### src/rtl/fetch_exec_sequencer_if.sv
// Signal bundle between the nic8 fetch/execute sequencer (slave) and the datapath/debug host (master).
// Counter widths CW/IW must match the sequencer instance they connect to.
interface fetch_exec_sequencer_if #(
    parameter int CW = 16,
    parameter int IW = 16
);
    // Timing of the signals in this bundle:
    // - The requests (haltReq, runReq) are levels, sampled on the rising clock edge.
    // - stepReq acts on its rising edge.
    // - The strobes (clrPC, loadIR, incPC, execEn) are qualifiers that are valid
    //   for the whole current cycle and act on the next rising edge.
    // - There is no backpressure: the datapath always accepts a strobe in the
    //   cycle it is raised.
    logic [7:0]    ir;
    logic          haltReq;
    logic          runReq;
    logic          stepReq;
    logic          clrPC;
    logic          loadIR;
    logic          incPC;
    logic          execEn;
    logic          halted;
    logic [1:0]    phase;
    logic [CW-1:0] cycleCount;
    logic [IW-1:0] instrCount;

    modport master (
        output ir, haltReq, runReq, stepReq,
        input  clrPC, loadIR, incPC, execEn, halted, phase, cycleCount, instrCount
    );

    modport slave (
        input  ir, haltReq, runReq, stepReq,
        output clrPC, loadIR, incPC, execEn, halted, phase, cycleCount, instrCount
    );
endinterface

### src/rtl/fetch_exec_sequencer.sv
// Two-phase fetch/execute sequencer for the nic8 CPU with halt/run control and debug counters.
// Optional single-step support is compiled in when SEQ_SINGLE_STEP_EN is defined.
module fetch_exec_sequencer #(
    parameter int         RESET_CYCLES = 2,
    parameter logic [2:0] HALT_DEST    = 3'd7,
    parameter int         CW           = 16,
    parameter int         IW           = 16
) (
    input  logic                   clk,
    input  logic                   reset,
    fetch_exec_sequencer_if.slave  bus
);
    localparam int RW = (RESET_CYCLES > 1) ? $clog2(RESET_CYCLES) : 1;

    typedef enum logic [1:0] {
        ST_RESET = 2'd0,
        ST_FETCH = 2'd1,
        ST_EXEC  = 2'd2,
        ST_HALT  = 2'd3
    } state_t;

    state_t        r_state;
    state_t        w_next_state;
    logic [RW-1:0] r_rst_cnt;
    logic [CW-1:0] r_cycle_cnt;
    logic [IW-1:0] r_instr_cnt;

    logic w_halt_op;
    logic w_step_pending;
    logic w_clr_pc;
    logic w_load_ir;
    logic w_inc_pc;
    logic w_exec_en;
    logic w_halted;
    logic w_unused;

`ifdef SEQ_SINGLE_STEP_EN
    logic r_step_q;
    logic r_step_latch;
    logic w_step_edge;

    assign w_step_edge    = bus.stepReq & ~r_step_q;
    assign w_step_pending = r_step_latch;
    assign w_unused       = bus.ir[7] ^ bus.ir[3];
`else
    // Set when HALT was entered through the halt opcode; only reset leaves that HALT.
    logic r_halt_op;

    assign w_step_pending = 1'b0;
    assign w_unused       = bus.ir[7] ^ bus.ir[3] ^ bus.stepReq;
`endif

    assign w_halt_op = (bus.ir[6:4] == HALT_DEST);

    always_comb begin
        w_next_state = r_state;
        w_clr_pc     = 1'b0;
        w_load_ir    = 1'b0;
        w_inc_pc     = 1'b0;
        w_exec_en    = 1'b0;
        w_halted     = 1'b0;
        case (r_state)
            ST_RESET: begin
                w_clr_pc = 1'b1;
                if (r_rst_cnt == '0) begin
                    w_next_state = ST_FETCH;
                end
            end
            ST_FETCH: begin
                w_load_ir    = 1'b1;
                w_inc_pc     = 1'b1;
                w_next_state = ST_EXEC;
            end
            ST_EXEC: begin
                // A halt opcode retires without touching the datapath.
                w_exec_en = ~w_halt_op;
                w_inc_pc  = (bus.ir[2:0] == 3'b000);
                if (w_halt_op || bus.haltReq || w_step_pending) begin
                    w_next_state = ST_HALT;
                end else begin
                    w_next_state = ST_FETCH;
                end
            end
            ST_HALT: begin
                w_halted = 1'b1;
`ifdef SEQ_SINGLE_STEP_EN
                if (bus.runReq || w_step_edge) begin
                    w_next_state = ST_FETCH;
                end
`else
                if (bus.runReq && !r_halt_op) begin
                    w_next_state = ST_FETCH;
                end
`endif
            end
            default: begin
                w_next_state = ST_RESET;
            end
        endcase
    end

    always_ff @(posedge clk) begin
        if (reset) begin
            r_state     <= ST_RESET;
            r_rst_cnt   <= RW'(RESET_CYCLES - 1);
            r_cycle_cnt <= '0;
            r_instr_cnt <= '0;
        end else begin
            r_state <= w_next_state;
            if (r_state == ST_RESET && r_rst_cnt != '0) begin
                r_rst_cnt <= r_rst_cnt - RW'(1);
            end
            if (r_state != ST_HALT) begin
                r_cycle_cnt <= r_cycle_cnt + CW'(1);
            end
            if (r_state == ST_EXEC) begin
                r_instr_cnt <= r_instr_cnt + IW'(1);
            end
        end
    end

`ifdef SEQ_SINGLE_STEP_EN
    // Edges seen outside HALT are dropped; the latch only arms from HALT.
    always_ff @(posedge clk) begin
        if (reset) begin
            r_step_q     <= 1'b0;
            r_step_latch <= 1'b0;
        end else begin
            r_step_q <= bus.stepReq;
            if (r_state == ST_HALT) begin
                if (bus.runReq) begin
                    r_step_latch <= 1'b0;
                end else if (w_step_edge) begin
                    r_step_latch <= 1'b1;
                end
            end else if (r_state == ST_EXEC && w_next_state == ST_HALT) begin
                r_step_latch <= 1'b0;
            end
        end
    end
`else
    always_ff @(posedge clk) begin
        if (reset) begin
            r_halt_op <= 1'b0;
        end else if (r_state == ST_EXEC && w_halt_op) begin
            r_halt_op <= 1'b1;
        end
    end
`endif

    assign bus.clrPC      = w_clr_pc;
    assign bus.loadIR     = w_load_ir;
    assign bus.incPC      = w_inc_pc;
    assign bus.execEn     = w_exec_en;
    assign bus.halted     = w_halted;
    assign bus.phase      = r_state;
    assign bus.cycleCount = r_cycle_cnt;
    assign bus.instrCount = r_instr_cnt;
endmodule

### src/flat_wrapper.sv
// flat-port wrapper written by rule: the top's interface ports become plain ports
module fetch_exec_sequencer_flat 
#(
    parameter int         RESET_CYCLES = 2,
    parameter logic [2:0] HALT_DEST    = 3'd7,
    parameter int         CW           = 16,
    parameter int         IW           = 16
)
  (clk, reset, bus_ir, bus_haltReq, bus_runReq, bus_stepReq, bus_clrPC, bus_loadIR, bus_incPC, bus_execEn, bus_halted, bus_phase, bus_cycleCount, bus_instrCount);
  fetch_exec_sequencer_if #(.CW(CW), .IW(IW)) bus_i ();
  input  logic clk;
  input  logic reset;
  input wire logic [$bits(bus_i.ir)-1:0] bus_ir;
  input wire logic [$bits(bus_i.haltReq)-1:0] bus_haltReq;
  input wire logic [$bits(bus_i.runReq)-1:0] bus_runReq;
  input wire logic [$bits(bus_i.stepReq)-1:0] bus_stepReq;
  output wire logic [$bits(bus_i.clrPC)-1:0] bus_clrPC;
  output wire logic [$bits(bus_i.loadIR)-1:0] bus_loadIR;
  output wire logic [$bits(bus_i.incPC)-1:0] bus_incPC;
  output wire logic [$bits(bus_i.execEn)-1:0] bus_execEn;
  output wire logic [$bits(bus_i.halted)-1:0] bus_halted;
  output wire logic [$bits(bus_i.phase)-1:0] bus_phase;
  output wire logic [$bits(bus_i.cycleCount)-1:0] bus_cycleCount;
  output wire logic [$bits(bus_i.instrCount)-1:0] bus_instrCount;
  assign bus_i.ir = bus_ir;
  assign bus_i.haltReq = bus_haltReq;
  assign bus_i.runReq = bus_runReq;
  assign bus_i.stepReq = bus_stepReq;
  assign bus_clrPC = bus_i.clrPC;
  assign bus_loadIR = bus_i.loadIR;
  assign bus_incPC = bus_i.incPC;
  assign bus_execEn = bus_i.execEn;
  assign bus_halted = bus_i.halted;
  assign bus_phase = bus_i.phase;
  assign bus_cycleCount = bus_i.cycleCount;
  assign bus_instrCount = bus_i.instrCount;
  fetch_exec_sequencer #(.RESET_CYCLES(RESET_CYCLES), .HALT_DEST(HALT_DEST), .CW(CW), .IW(IW)) u_core (.clk(clk), .reset(reset), .bus(bus_i));
endmodule
### config.mk
export PLATFORM = ihp-sg13g2
export DESIGN_NAME = fetch_exec_sequencer_flat
export DESIGN_NICKNAME = d
export VERILOG_FILES = /design/src/rtl/fetch_exec_sequencer_if.sv /design/src/rtl/fetch_exec_sequencer.sv /design/src/flat_wrapper.sv
export SDC_FILE = /design/constraint.sdc
export NUM_CORES = 1
export LEC_CHECK = 0
export BUFFER_PORTS_ARGS = -buffer_cell sg13g2_buf_2
export CORE_MARGIN = 25
export CORE_UTILIZATION = 54
export DETAILED_ROUTE_END_ITERATION = 10
export GPL_ROUTABILITY_DRIVEN = 0
export HOLD_SLACK_MARGIN = 0.12
export PLACE_DENSITY = 0.82
export SLEW_MARGIN = 20
export SYNTH_ARGS = -nofsm -noshare
export SYNTH_HDL_FRONTEND = slang
export SYNTH_SLANG_ARGS = --single-unit
export TNS_END_PERCENT = 20
### constraint.sdc
create_clock -name clk -period 1.43 [get_ports clk]
set_input_delay 0.3575 -clock clk [delete_from_list [all_inputs] [get_ports clk]]
set_output_delay 0.3575 -clock clk [all_outputs]
set_load 0.01 [all_outputs]
## Word-level counts from Yosys, hierarchy flattened

Index checks and enable logic that the tools add are counted.

- Memories kept: 0
- Memory bits (writable): 0
- Bits in registers: 36
- Output and inout port bits: 39
- Input port bits: 13
- ROM bits: 0
- Latch bits: 0

- Equality and inequality tests: 7
- $add $sub $neg: 3
- Bitwise gates (word level): 1
- Reduce and logical (&&, ||, !) cells: 8
- Multiplexer cells: 9
- Div/mod/pow operators: 0
- Shift-type cells: 0
- Order comparisons: 0
- Multiply operators: 0

Operator list:

| cell | count |
|---|---|
| $add 16x1->16 const B | 2 |
| $pmux 2 s4 | 1 |
| $mux 2 | 3 |
| $eq 2x2->1 const B | 2 |
| $mux 1 | 4 |
| $ne 2x2->1 const B | 2 |
| $eq 3x3->1 const B | 1 |
| $logic_and 1x1->1 | 3 |
| $logic_not 3->1 | 1 |
| $eq 2x1->1 const B | 1 |
| $logic_not 2->1 | 1 |
| $ne 2x1->1 const B | 1 |
| $pmux 1 s2 | 1 |
| $reduce_and 2->1 | 1 |
| $logic_not 1->1 | 1 |
| $logic_or 1x1->1 | 1 |
| $not 1->1 | 1 |
| $sub 1x1->1 const B | 1 |

## Depth between registers and ports, before layout

Gate-level depths: netlist (run 1).

- Depth in word-level cells: 4
- Gate-level depth with buffers: 7

## Least setup slack after synthesis (run 1)

No wires, ideal clock.

- Path type: flip-flop to flip-flop
- Start: reg u_core.r_cycle_cnt[6] (netlist: u_core.bus.cycleCount[6])
- End: reg u_core.r_cycle_cnt[15] (netlist: u_core.bus.cycleCount[15])
- Setup slack: 0.351 ns
- Stages on the path, launching flop included: 6
- Data arrival time: 0.957 ns
- Data required time: 1.308 ns
- Cell sequence: dfrbpq_1 and4_1 buf_2 nand3_1 nor4_2 mux2_1

- Cells in the longest elaborated chain, start to end: 1

RTL lines:

| item | RTL line | RTL |
|---|---|---|
| from (decl) | fetch_exec_sequencer.sv:25 | `logic [CW-1:0] r_cycle_cnt;` |
| from (signal assigned) | fetch_exec_sequencer.sv:114 | `r_cycle_cnt <= r_cycle_cnt + CW'(1);` |
| $add 16x1->16 | fetch_exec_sequencer.sv:114 |  |

No other way between the ends.
A chain may end at the register's enable or synchronous reset.

## Final worst setup path (run 1)

- Start: reg u_core.r_state[0] (netlist: u_core.bus.phase[0])
- End: out bus_incPC

- Cells in the longest elaborated chain, start to end: 2
- Elaborated cells on any way between the ends: 3
- Classes of those cells: eq/ne (2); mux (1)

RTL lines:

| item | RTL line | RTL |
|---|---|---|
| from (decl) | fetch_exec_sequencer.sv:22 | `state_t r_state;` |
| from (signal assigned) | fetch_exec_sequencer.sv:109 | `r_state <= w_next_state;` |
| $eq 2x2->1 or $eq 2x1->1 (tied branches) | fetch_exec_sequencer.sv:62 | `case (r_state)` |
| $pmux 1 s2 (*) | fetch_exec_sequencer.sv:62 |  |
| to (decl) | flat_wrapper.sv:19 | `output wire logic [$bits(bus_i.incPC)-1:0] bus_incPC;` |

Mark *: on every way between the ends. The rest lies on a longest branch, timed or not.

==> results of run 1 <==
==> logic make-up (layout without fill, tap and decap cells) <==
logic type / Yosys count / count (layout)
flip-flops: 36 / 36
XOR/XNOR: 16 / 16
buffers and inverters: 19 / 84
AND/OR/NAND/NOR: 95 / 95
other: 1 / 36
AO/OA/AOI/OAI: 33 / 33
multiplexers: 2 / 2
==> worst min path at each step <==
stage | cells past startpoint | slack, ns | from | endpoint
global route | 2 | 0.29 | reset | u_core.bus.instrCount[12]
CTS | 2 | 0.29 | reset | u_core.bus.instrCount[12]
detailed placement | 2 | 0.30 | u_core.r_halt_op | u_core.r_halt_op
floorplan | 2 | 0.26 | u_core.r_halt_op | u_core.r_halt_op
finish | 2 | 0.29 | reset | u_core.bus.instrCount[12]
global placement | 2 | 0.28 | u_core.r_halt_op | u_core.r_halt_op
==> synth_stat cells, drive strengths merged <==
| cell type | n |
|---|---|
| xnor2 | 10 |
| and4 | 2 |
| nand3 | 6 |
| tiehi | 1 |
| nor2 | 25 |
| inv | 9 |
| a21oi | 15 |
| or4 | 5 |
| o21ai | 18 |
| and2 | 4 |
| nand4 | 8 |
| dfrbpq | 36 |
| nand2 | 15 |
| nor4 | 6 |
| xor2 | 6 |
| and3 | 2 |
| nand3b | 4 |
| nand2b | 2 |
| buf | 10 |
| nor3 | 2 |
| mux2 | 2 |
| or2 | 1 |
| or3 | 8 |
| nor2b | 5 |
==> metal layers <==
| metal | vias to the layer above | GRT usage, % | part of all wire (%) |
|---|---|---|---|
| Metal1 | 889 | - | - |
| Metal2 | 652 | 14.6 | 58 |
| Metal3 | 18 | 7.33 | 40 |
| Metal4 | 0 | 0.105 | 1.6 |
| Metal5 | - | 0 | 0 |
==> power groups by stage <==
| stage | Combinational (mW) | Clock, mW | Sequential (mW) |
|---|---|---|---|
| detailed placement | 0.106 | 0 | 1.41 |
| finish | 0.105 | 0.473 | 1.40 |
| global route | 0.118 | 0.530 | 1.40 |
| floorplan | 0.0792 | 0 | 1.41 |
| global placement | 0.103 | 0 | 1.41 |
| CTS | 0.106 | 0.487 | 1.40 |
==> cell type report <==
| type | count | area share (%) |
|---|---|---|
| Multi-Input combinational cell | 146 | 35.4 |
| Inverter | 9 | 1.15 |
| Sequential cell | 36 | 41.3 |
| Clock buffer | 9 | 3.06 |
| Tie cell | 36 | 6.11 |
| Clock inverter | 4 | 0.509 |
| Timing Repair Buffer | 62 | 12.6 |
==> metrics by stage <==
stage               hold slack (ns)  instances  setup slack, ns  area, µm²  util, %
finish                        0.293        302            0.132       4270     71.0
detailed placement            0.298        289            0.263       4120     68.4
floorplan                     0.263        237            0.351       3750        -
CTS                           0.285        302            0.114       4270     71.0
global placement              0.275        289            0.302       4120     68.4
global route                  0.287        302           0.0428       4270     71.0
==> registers in the layout, summed over array words and instances, names as in the netlist <==
name                   count
u_core.bus.phase           2
u_core.r_halt_op           1
u_core.bus.instrCount     16
u_core.r_rst_cnt           1
u_core.bus.cycleCount     16
==> metrics.md, run 1 <==
| Metric | Value |
|---|---|
| Result of the run | `finished, final reports clean` |
| Floorplan die height | `131 µm` |
| Clock skew | `0.00406 ns` |
| Wire length on Metal4 | `101 µm` |
| Taps Inserted | `0` |
| Sw Pwr | `308 µW` |
| Data required time of the critical path | `1.07 ns` |
| Leading area contributor after synthesis | `dfrbpq_1` |
| Proportion of synthesized chip area in sequential cells | `50.4%` |
| Starting DRC count in detailed routing | `77` |
| N_diodes | `0` |
| Synthesized area per cell | `17.3 µm²` |
| Level count of the clock H-tree | `3` |
| F_max | `0.770 GHz` |
| Leakage dissipation | `128 nW` |
| Clock power frac | `24.0%` |
| Path class of the lowest-slack min-delay path | `in -> reg` |
| Cell area after technology mapping | `3500 µm²` |
| Clock slew at the register clock pins of the worst setup and hold paths | `0.04 ns` |
| Slew Limit Fails | `0` |
| CTS tree | `done` |
| Power share of the sequential group | `70.7%` |
| Synthesized-area fraction occupied by xor and xnor cells | `6.64%` |
| Main combinational cell family by area after synthesis | `simple AND/OR/NAND/NOR gates` |
| Crit Reg-Reg Startpoint | `u_core.bus.cycleCount[0]` |
| Max-slew headroom at the worst pin | `90.4%` |
| Worst setup slack for register-to-register paths | `0.25 ns` |
| Cell at the root of the clock tree | `buf_4` |
| Element type at the critical path end | `output port` |
| Launching element type of the critical path | `register` |
| Area share of the largest cell type after synthesis | `50.4%` |
| Maximum number of pins on one net before global-route repair | `9` |
| Core Area | `6020 µm²` |
| Effective utilization at floorplan | `58.1%` |
| Insertion delay to the later sink of the worst-skew pair | `0.22 ns` |
| Hold buffer count at CTS | `0` |
| Die outline area | `17000 µm²` |
| Post-route fraction of the period consumed by the critical path | `90.8%` |
| Total I/O pin count | `52` |
| Main area contributors after synthesis | `dfrbpq_1 (50%), nor2_1 (5.2%), o21ai_1 (4.7%)` |
| Vias in the first global route | `1506` |
| Number of cells on the worst reg-to-reg path | `6` |
| Ratio of cells with drive above 1 in the final layout | `21.2%` |
| Number of iterations in the first detailed-routing pass | `4` |
| Area Growth Syn to Fin | `22.1%` |
| Count of synthesis-stage warnings from yosys | `1` |
| Class of the most critical setup path | `reg -> out` |
| Register cell area after layout | `1760 µm²` |
| Buf+Inv Stages, Crit Path | `2` |
| Total power | `1.98 mW` |
| Capturing instance or port of the critical path | `bus_incPC` |
| Max cap viols | `0` |
| Ordered list of cells on the worst path | `buf_1 -> nor2b_1 -> or2_1 -> buf_2` |
| Post-detailed-placement half-perimeter wirelength | `5.13 mm` |
| Post-Route WL | `6.44 mm` |
| Initial antenna violation count | `0` |
| Category of cells accounting for the largest share of critical-path delay | `buffers and inverters` |
| CTS Buffer Depth | `2` |
| Critical path origin | `u_core.bus.phase[0]` |
| Total power per unit cell area | `462 nW/µm²` |
| Simple-gate share of the synthesized area | `27.0%` |
| Metal3 wire len | `2.58 mm` |
| Grt ovf | `0` |
| Post-layout minimum cycle time | `1.30 ns` |
| Inserted Clock Buffers | `9` |
| Fraction of synthesized area in multiplexers | `1.04%` |
| Total global-route track usage | `5.29%` |
| Peak supply drop | `3.21 mV` |
| Die span in x | `131 µm` |
| Number of nets with antenna violations after detailed routing | `0` |
| Via-per-instance ratio | `5.16` |
| Number of register bits inferred by synthesis | `36` |
| Number of max-fanout violations in the final report | `0` |
| Maximum cell stage delay along the critical path | `0.22 ns` |
| Cell count along the critical path | `4` |
| Total Negative Setup Slacks | `0 ns` |
| Most frequent cells in the layout | `buf_2 (48), dfrbpq_1 (36), tiehi (36)` |
| Internal power contribution | `1.67 mW` |
| Unrepaired setup endpoints after global routing | `false` |
| Setup-violating endpoint count in the final report | `0` |
| DR vias | `1559` |
| Worst slew pin tran | `0.240 ns` |
| Number of standard cells after synthesis | `202` |
| Compound-gate portion of the synthesized area | `8.55%` |
| # resized after CTS | `0` |
| Final hold violation count | `0` |
| Nets | `313` |
| Data arrival time at the worst-slack endpoint | `0.94 ns` |
| Combinational share of power | `5.3%` |
| Biggest fanout along the worst timing path | `8` |
| Global-route wire length before repair | `10.0 mm` |
| Cell row count | `20` |
| Routed Metal2 length | `3.76 mm` |
| Post-CTS repair timing setup buffer count | `0` |
| Sink Count | `36` |
| Leading cell type in the layout, fill and taps excluded | `buf_2` |
| Footprint of the multi-input gates | `1510 µm²` |
| Reg-to-reg critical path endpoint | `u_core.bus.cycleCount[10]` |
| Total of fill cells in the finished design | `299` |
| Wire length per cell after detailed routing | `21.3 µm` |
| Number of buffers added on ports | `48` |
| Distinct cells, synth | `31` |
| Critical Path Slowest Stage Cell | `dfrbpq_1` |
| Post-detailed-route DRC marker count | `0` |
| Switching portion of total power | `15.6%` |
No activity file was read; power rests on OpenSTA's default activity.
==> run 2, diff against run 1 <==
- clock period: 1.43 -> 1.3 ns (I/O delays scaled with it)
==> run 2 against run 1 <==
  * Global-route usage rose by 0.063 points
  * Register-to-register slack lost 0.10 ns
  * Non-clock buffer count stayed put
  * Final cell count stayed put
  * Worst setup slack got worse by 0.041 ns
  * Critical endpoint unchanged
  * Largest cell class unchanged
==> metrics.md, run 2 (same netlist as run 1, synthesis figures left out) <==
| Metric | Value |
|---|---|
| Core Area | `6020 µm² (unchanged)` |
| CP most frequent cell | `buf_2` |
| Maximum number of pins on one net before global-route repair | `9 (unchanged)` |
| Leading cell type in the layout, fill and taps excluded | `buf_2` |
| Starting DRC count in detailed routing | `69 (-10%)` |
| Ratio of cells with drive above 1 in the final layout | `22.2% (+0.99 points)` |
| Effective utilization at floorplan | `58.1% (unchanged)` |
| Crit Reg-Reg Startpoint | `u_core.bus.cycleCount[0]` |
| Vias in the first global route | `1565 (+3.9%)` |
| Final hold violation count | `0 (unchanged)` |
| Setup-violating endpoint count in the final report | `0 (unchanged)` |
| Unrepaired setup endpoints after global routing | `false` |
| Die span in x | `131 µm (unchanged)` |
| Ordered list of cells on the worst path | `buf_2 -> nor2b_1 -> or2_1 -> buf_2` |
| Critical Path Slowest Stage Cell | `dfrbpq_1` |
| Total global-route track usage | `5.35% (+0.063 points)` |
| Clock skew | `0.00324 ns (-0.000826 ns)` |
| Inserted Clock Buffers | `9 (unchanged)` |
| # resized after CTS | `0 (unchanged)` |
| Worst-case hold path end point | `u_core.r_halt_op` |
| Class of the most critical setup path | `reg -> out` |
| Total power per unit cell area | `509 nW/µm² (+10%)` |
| Clock power frac | `24.0% (about the same)` |
| Max-slew headroom at the worst pin | `90.8% (+0.39 points)` |
| Number of iterations in the first detailed-routing pass | `4 (unchanged)` |
| Die outline area | `17000 µm² (unchanged)` |
| Final Worst Setup Slack | `0.0907 ns (-0.0413 ns)` |
| Global-route wire length before repair | `10.3 mm (+2.4%)` |
| DR vias | `1596 (+2.4%)` |
| Peak supply drop | `4.66 mV (+45%)` |
| Total I/O pin count | `52 (unchanged)` |
| Cell row count | `20 (unchanged)` |
| Via-per-instance ratio | `5.28 (+2.4%)` |
| Taps Inserted | `0 (unchanged)` |
| Worst slew pin tran | `0.230 ns (-0.00969 ns)` |
| Sink Count | `36 (unchanged)` |
| Number of max-fanout violations in the final report | `0 (unchanged)` |
| Buf+Inv Stages, Crit Path | `2 (unchanged)` |
| F_max | `0.827 GHz` |
| Max cap viols | `0 (unchanged)` |
| Post-detailed-route DRC marker count | `0 (unchanged)` |
| Post-detailed-placement half-perimeter wirelength | `5.24 mm (+2.2%)` |
| Reg-to-reg critical path endpoint | `u_core.bus.cycleCount[8]` |
| Switching portion of total power | `15.7% (+0.079 points)` |
| Power share of the sequential group | `70.6% (about the same)` |
| Number of nets with antenna violations after detailed routing | `0 (unchanged)` |
| Maximum cell stage delay along the critical path | `0.21 ns (about the same)` |
| Result of the run | `finished, final reports clean` |
| Initial antenna violation count | `0 (unchanged)` |
| Level count of the clock H-tree | `3 (unchanged)` |
| Number of buffers added on ports | `48 (unchanged)` |
| Biggest fanout along the worst timing path | `8 (unchanged)` |
| Insertion delay to the later sink of the worst-skew pair | `0.22 ns (about the same)` |
| Internal power contribution | `1.84 mW (+10%)` |
| Clock slew at the register clock pins of the worst setup and hold paths | `0.04 ns (about the same)` |
| Worst hold path stage count | `2 (unchanged)` |
| Slew Limit Fails | `0 (unchanged)` |
| Floorplan die height | `131 µm (unchanged)` |
| CTS tree | `done` |
| Hold buffer count at CTS | `0 (unchanged)` |
| Path class of the lowest-slack min-delay path | `reg -> reg` |
| Leakage dissipation | `126 nW (-1.4%)` |
| Post-layout utilization of the core | `71.1% (+0.090 points)` |
| Combinational share of power | `5.5% (+0.2 points)` |
| N_diodes | `0 (unchanged)` |
| Total Negative Setup Slacks | `0 ns (unchanged)` |
| Post-layout minimum cycle time | `1.21 ns` |
| Number of cells on the worst reg-to-reg path | `5 (-1)` |
| CTS Buffer Depth | `2 (unchanged)` |
| Most frequent cells in the layout | `buf_2 (51), dfrbpq_1 (36), tiehi (36)` |
| Source of the worst hold timing path | `u_core.r_halt_op` |
| Data arrival time at the worst-slack endpoint | `0.88 ns (-0.06 ns)` |
| Nets | `313 (unchanged)` |
| Data required time of the critical path | `0.98 ns (-0.09 ns)` |
| Wire length per cell after detailed routing | `21.6 µm (+1.5%)` |
| Grt ovf | `0 (unchanged)` |
| Area Growth Syn to Fin | `22.3%` |
| Launching element type of the critical path | `register` |
| Post-Route WL | `6.54 mm (+1.5%)` |
| Post-CTS repair timing setup buffer count | `0 (unchanged)` |
| Post-place setup slack | `0.145 ns (-0.118 ns)` |
| Cell at the root of the clock tree | `buf_4` |
| Post-route fraction of the period consumed by the critical path | `93.0%` |
| Category of cells accounting for the largest share of critical-path delay | `simple AND/OR/NAND/NOR gates` |
| Sw Pwr | `341 µW (+11%)` |
| Worst setup slack for register-to-register paths | `0.15 ns (-0.10 ns)` |
| Element type at the critical path end | `output port` |
## run 2: cell types whose count changed in the layout (fill, tap and decap cells not counted)
cell	change
buf_1	-3
buf_2	+3
## run 2: final cells by class
type | count | area (µm²)
flip-flops and latches | 36 | 1760
fillers | 311 | 1740
multi-input cells | 146 | 1510
repair buffers | 62 | 543
tie cells | 36 | 261
clock buffers | 9 | 131
inverters | 9 | 49.0
clock inverters | 4 | 21.8
## run 2: per-layer routing
layer	track usage (%)	vias to the layer above	wire (µm)
Metal1	-	887	-
Metal2	14.3	663	3670
Metal3	7.81	41	2600
Metal4	0	5	216
Metal5	0	-	47
## run 2: power groups by stage
stage	logic (mW)	clock network, mW	registers [mW]
4_1_cts	0.120	0.543	1.54
5_1_grt	0.134	0.585	1.54
3_3_place_gp	0.115	0	1.55
3_5_place_dp	0.119	0	1.55
2_1_floorplan	0.0871	0	1.56
6_report	0.120	0.522	1.54
## run 2: worst min-delay path, delay by kind of cell (launching register included)
kind / cells / cell delay (ns)
flops: 1 / 0.18
compound gates: 1 / 0.05
simple gates: 1 / 0.04
## run 2: metrics by stage
| stage | cells | cell area [µm²] | hold slack [ns] | power [mW] |
|---|---|---|---|---|
| after floorplan | 237 | 3750 | 0.263 | 1.64 |
| after global placement | 289 | 4120 | 0.276 | 1.67 |
| after detailed placement | 289 | 4120 | 0.292 | 1.67 |
| after CTS | 302 | 4280 | 0.304 | 2.20 |
| after global routing | 302 | 4280 | 0.320 | 2.26 |
| final | 302 | 4280 | 0.303 | 2.18 |
## run 2: worst max-delay path by stage
stage                                  start                        end  slack, ns  cells past startpoint
floorplan           u_core.bus.cycleCount[6]  u_core.bus.cycleCount[15]       0.22                      5
global placement    u_core.bus.cycleCount[6]  u_core.bus.cycleCount[15]       0.18                      4
detailed placement  u_core.bus.cycleCount[0]   u_core.bus.cycleCount[8]       0.14                      5
CTS                      u_core.bus.phase[0]                  bus_incPC       0.01                      4
global route             u_core.bus.phase[0]                  bus_incPC      0.009                      4
finish                   u_core.bus.phase[0]                  bus_incPC       0.09                      4
==> run 3, diff against run 2 <==
- ABC_AREA: default -> 1
- CORE_UTILIZATION: 54 -> 52
- PLACE_DENSITY: 0.82 -> 0.81
==> run 3 against run 2 <==
  * The run now ends with negative setup slack unresolved
  * Total power fell by 0.75%
  * Critical path type is now reg -> reg
  * Maximum frequency fell by 13%
  * Utilization grew 6.4 points
  * Cell area down 2.6%
  * Critical path depth up 10
  * Hold slack got worse by 0.0069 ns
  * Global-route usage shrank 0.28 points
  * Highest routed layer is now Metal4
  * Via count shrank 7.2%
==> metrics.md, run 3 <==
| Metric | Value |
|---|---|
| Violated checks | `negative setup slack` |
| Path class of the lowest-slack min-delay path | `in -> reg` |
| Total global-route track usage | `5.07% (-0.28 points)` |
| Launching element type of the critical path | `register` |
| Unrepaired setup endpoints after global routing | `true` |
| Placed Area | `3860 µm² (-6.3%)` |
| Effective utilization at floorplan | `55.2% (-2.9 points)` |
| Insertion delay to the later sink of the worst-skew pair | `0.22 ns (about the same)` |
| Maximum cell stage delay along the critical path | `0.20 ns (about the same)` |
| Data required time of the critical path | `1.39 ns (+0.41 ns)` |
| Critical Path Slowest Stage Cell | `dfrbpq_2` |
| Floorplan die height | `126 µm (-3.8%)` |
| Worst slew pin tran | `0.192 ns (-0.0386 ns)` |
| Number of standard cells after synthesis | `184 (-8.9%)` |
| Crit Reg-Reg Startpoint | `u_core.bus.phase[0]` |
| Placed cells | `295 (+2.1%)` |
| Leading area contributor after synthesis | `dfrbpq_1` |
| Level count of the clock H-tree | `3 (unchanged)` |
| Clock skew | `0.00381 ns (+0.000577 ns)` |
| Slew Limit Fails | `0 (unchanged)` |
| DR top layer | `Metal4` |
| Top post-synthesis cells by count | `nor2_1 (39), dfrbpq_1 (36), nor3_1 (29)` |
| Wire length per cell after detailed routing | `18.5 µm (-15%)` |
| Post-layout utilization of the core | `77.5% (+6.4 points)` |
| Number of buffers added on ports | `48 (unchanged)` |
| Number of iterations in the first detailed-routing pass | `4 (unchanged)` |
| Area Growth Syn to Fin | `40.3%` |
| Wire length on Metal4 | `47 µm (-78%)` |
| CP most frequent cell | `buf_1` |
| Nets | `330 (+5.4%)` |
| Cell row count | `19 (-5.0%)` |
| Most frequent cells in the layout | `buf_2 (54), nor2_1 (36), buf_1 (36), tiehi (36), dfrbpq_1 (34)` |
| CTS tree | `done` |
| Total power | `2.16 mW (-0.75%)` |
| Cell area after technology mapping | `2970 µm² (-15%)` |
| Max-slew headroom at the worst pin | `92.4% (+1.5 points)` |
| Synthesized area per cell | `16.1 µm² (-6.8%)` |
| Post-place setup slack | `-0.0869 ns (-0.232 ns)` |
| Hold buffer count at CTS | `0 (unchanged)` |
| Element type at the critical path end | `register` |
| Reg-to-reg critical path endpoint | `u_core.bus.instrCount[8]` |
| Taps Inserted | `0 (unchanged)` |
| Number of cells on the worst reg-to-reg path | `14 (+9)` |
| Non-filler cells in the finished layout | `319 (+5.6%)` |
| Inserted Clock Buffers | `9 (unchanged)` |
| Sink Count | `36 (unchanged)` |
| Leading cell type in the layout, fill and taps excluded | `buf_2` |
| Global-route wire length before repair | `8.70 mm (-15%)` |
| Total Negative Setup Slacks | `-0.517 ns (-0.517 ns)` |
| Post-Route WL | `5.89 mm (-9.8%)` |
| Number of max-fanout violations in the final report | `0 (unchanged)` |
| Worst hold-check slack | `0.296 ns (-0.00691 ns)` |
| Metal3 wire len | `2.63 mm (+1.1%)` |
| Initial antenna violation count | `0 (unchanged)` |
| Source of the worst hold timing path | `reset` |
| Die outline area | `15800 µm² (-7.4%)` |
| Main area contributors after synthesis | `dfrbpq_1 (59%), nor2_1 (9.5%), nor3_1 (8.9%)` |
| Number of nets with antenna violations after detailed routing | `0 (unchanged)` |
| N_diodes | `0 (unchanged)` |
| Total I/O pin count | `52 (unchanged)` |
| Peak supply drop | `5.57 mV (+20%)` |
| Worst hold path stage count | `2 (unchanged)` |
| Total of fill cells in the finished design | `239 (-23%)` |
| Setup-violating endpoint count in the final report | `11 (+11)` |
| Post-layout minimum cycle time | `1.40 ns (+0.189 ns)` |
| F_max | `0.715 GHz (-13%)` |
| Ordered list of cells on the worst path | `inv_4 -> nand3_1 -> nor3_2 -> nand4_1 -> buf_1 -> buf_1 -> buf_1 -> buf_1 -> buf_1 -> buf_1 -> buf_2 -> nor2_2 -> nor2_1 -> nor3_1` |
| Count of synthesis-stage warnings from yosys | `1 (unchanged)` |
| Worst-case hold path end point | `u_core.bus.instrCount[12]` |
| Biggest fanout along the worst timing path | `3 (-5)` |
| Maximum number of pins on one net before global-route repair | `9 (unchanged)` |
| Routed Metal2 length | `3.22 mm (-12%)` |
| Core Area | `5380 µm² (-11%)` |
| Buf+Inv Stages, Crit Path | `8 (+6)` |
| Clock slew at the register clock pins of the worst setup and hold paths | `0.04 ns (about the same)` |
| Leakage dissipation | `97.5 nW (-23%)` |
| Final Worst Setup Slack | `-0.0980 ns (-0.189 ns)` |
| Post-detailed-route DRC marker count | `0 (unchanged)` |
| CTS Buffer Depth | `2 (unchanged)` |
| Die span in x | `126 µm (-3.8%)` |
| Max cap viols | `0 (unchanged)` |
| Most frequent cell after synthesis | `nor2_1` |
| Via-per-instance ratio | `4.64 (-12%)` |
| Number of register bits inferred by synthesis | `36 (unchanged)` |
| Final hold violation count | `0 (unchanged)` |
| Category of cells accounting for the largest share of critical-path delay | `buffers and inverters` |
| Post-route fraction of the period consumed by the critical path | `108% (+15 points)` |
| Proportion of synthesized chip area in sequential cells | `59.4% (+9.0 points)` |
| Vias in the first global route | `1486 (-5.0%)` |
| Cell at the root of the clock tree | `buf_4` |
| Starting DRC count in detailed routing | `62 (-10%)` |
| Primary FF master, synth | `dfrbpq_1` |
| Worst setup slack for register-to-register paths | `-0.1 ns (-0.25 ns)` |
| Cell count along the critical path | `14 (+10)` |
| Distinct cells, synth | `21 (-32%)` |
| Post-detailed-placement half-perimeter wirelength | `4.67 mm (-11%)` |
| Finished Cell Area | `4170 µm² (-2.6%)` |
| Data arrival time at the worst-slack endpoint | `1.48 ns (+0.60 ns)` |
| Area share of the largest cell type after synthesis | `59.4% (+9.0 points)` |
| Result of the run | `finished, violations left` |
| Grt ovf | `0 (unchanged)` |
| Total power per unit cell area | `518 nW/µm² (+1.9%)` |
| Ratio of cells with drive above 1 in the final layout | `27.9% (+5.7 points)` |
| DR vias | `1481 (-7.2%)` |
| Class of the most critical setup path | `reg -> reg` |
## run 3: cell types whose count changed after synthesis, sizes merged, moves of 8 or more
cell   delta
nor3     +33
inv      +18
nor2     +15
o21ai    -14
a21oi    -11
xnor2    -10
or3       -8
## run 3: worst register-to-register path, stage delays in order, from the launching register on
cell and delay, ns:
dfrbpq_2 0.20, inv_4 0.03, nand3_1 0.10, nor3_2 0.10, nand4_1 0.15, buf_1 0.11
buf_1 0.07, buf_1 0.07, buf_1 0.06, buf_1 0.06, buf_1 0.06, buf_2 0.08
nor2_2 0.07, nor2_1 0.04, nor3_1 0.07
## run 3: what timing repair did
item,4_1_cts,5_1_grt
pin swaps,2,2
endpoints found under the setup margin,8,15
resized for setup,2,19
setup buffers,1,10
## run 3: report_power, final
part | internal, mW | switching [mW]
clock network | 0.263 | 0.253
registers | 1.52 | 0.00753
logic | 0.0453 | 0.0720
## run 3: cell type report
class / instances / area [µm²] / share of cell area (%)
Clock inverter: 4 / 21.8 / 0.522
Clock buffer: 9 / 131 / 3.13
Tie cell: 36 / 261 / 6.27
Timing Repair Buffer: 90 / 751 / 18.0
Inverter: 27 / 161 / 3.87
Multi-Input combinational cell: 117 / 1070 / 25.8
Sequential cell: 36 / 1770 / 42.4
## run 3: worst max-delay path by stage
stage,end,start
2_1_floorplan,u_core.bus.instrCount[15],u_core.bus.phase[1]
3_3_place_gp,u_core.bus.instrCount[13],u_core.bus.phase[0]
3_5_place_dp,u_core.bus.instrCount[13],u_core.bus.phase[0]
4_1_cts,u_core.bus.instrCount[15],u_core.bus.phase[0]
5_1_grt,u_core.bus.instrCount[8],u_core.bus.phase[0]
6_report,u_core.bus.instrCount[8],u_core.bus.phase[0]
## run 3: layer usage
layer	vias to the layer above	global-route usage, %
Metal1	852	-
Metal2	617	12.7
Metal3	12	8.14
Metal4	0	0
Metal5	-	0
## run 3: kinds of logic (layout without fill, tap and decap cells)
family / Yosys count / in the layout / share of synthesized area, %
other: 1 / 36 / 0.244
AND/OR/NAND/NOR: 107 / 107 / 31.2
AO/OA/AOI/OAI: 10 / 10 / 3.24
flip-flops: 36 / 36 / 59.4
buffers and inverters: 30 / 130 / 5.93
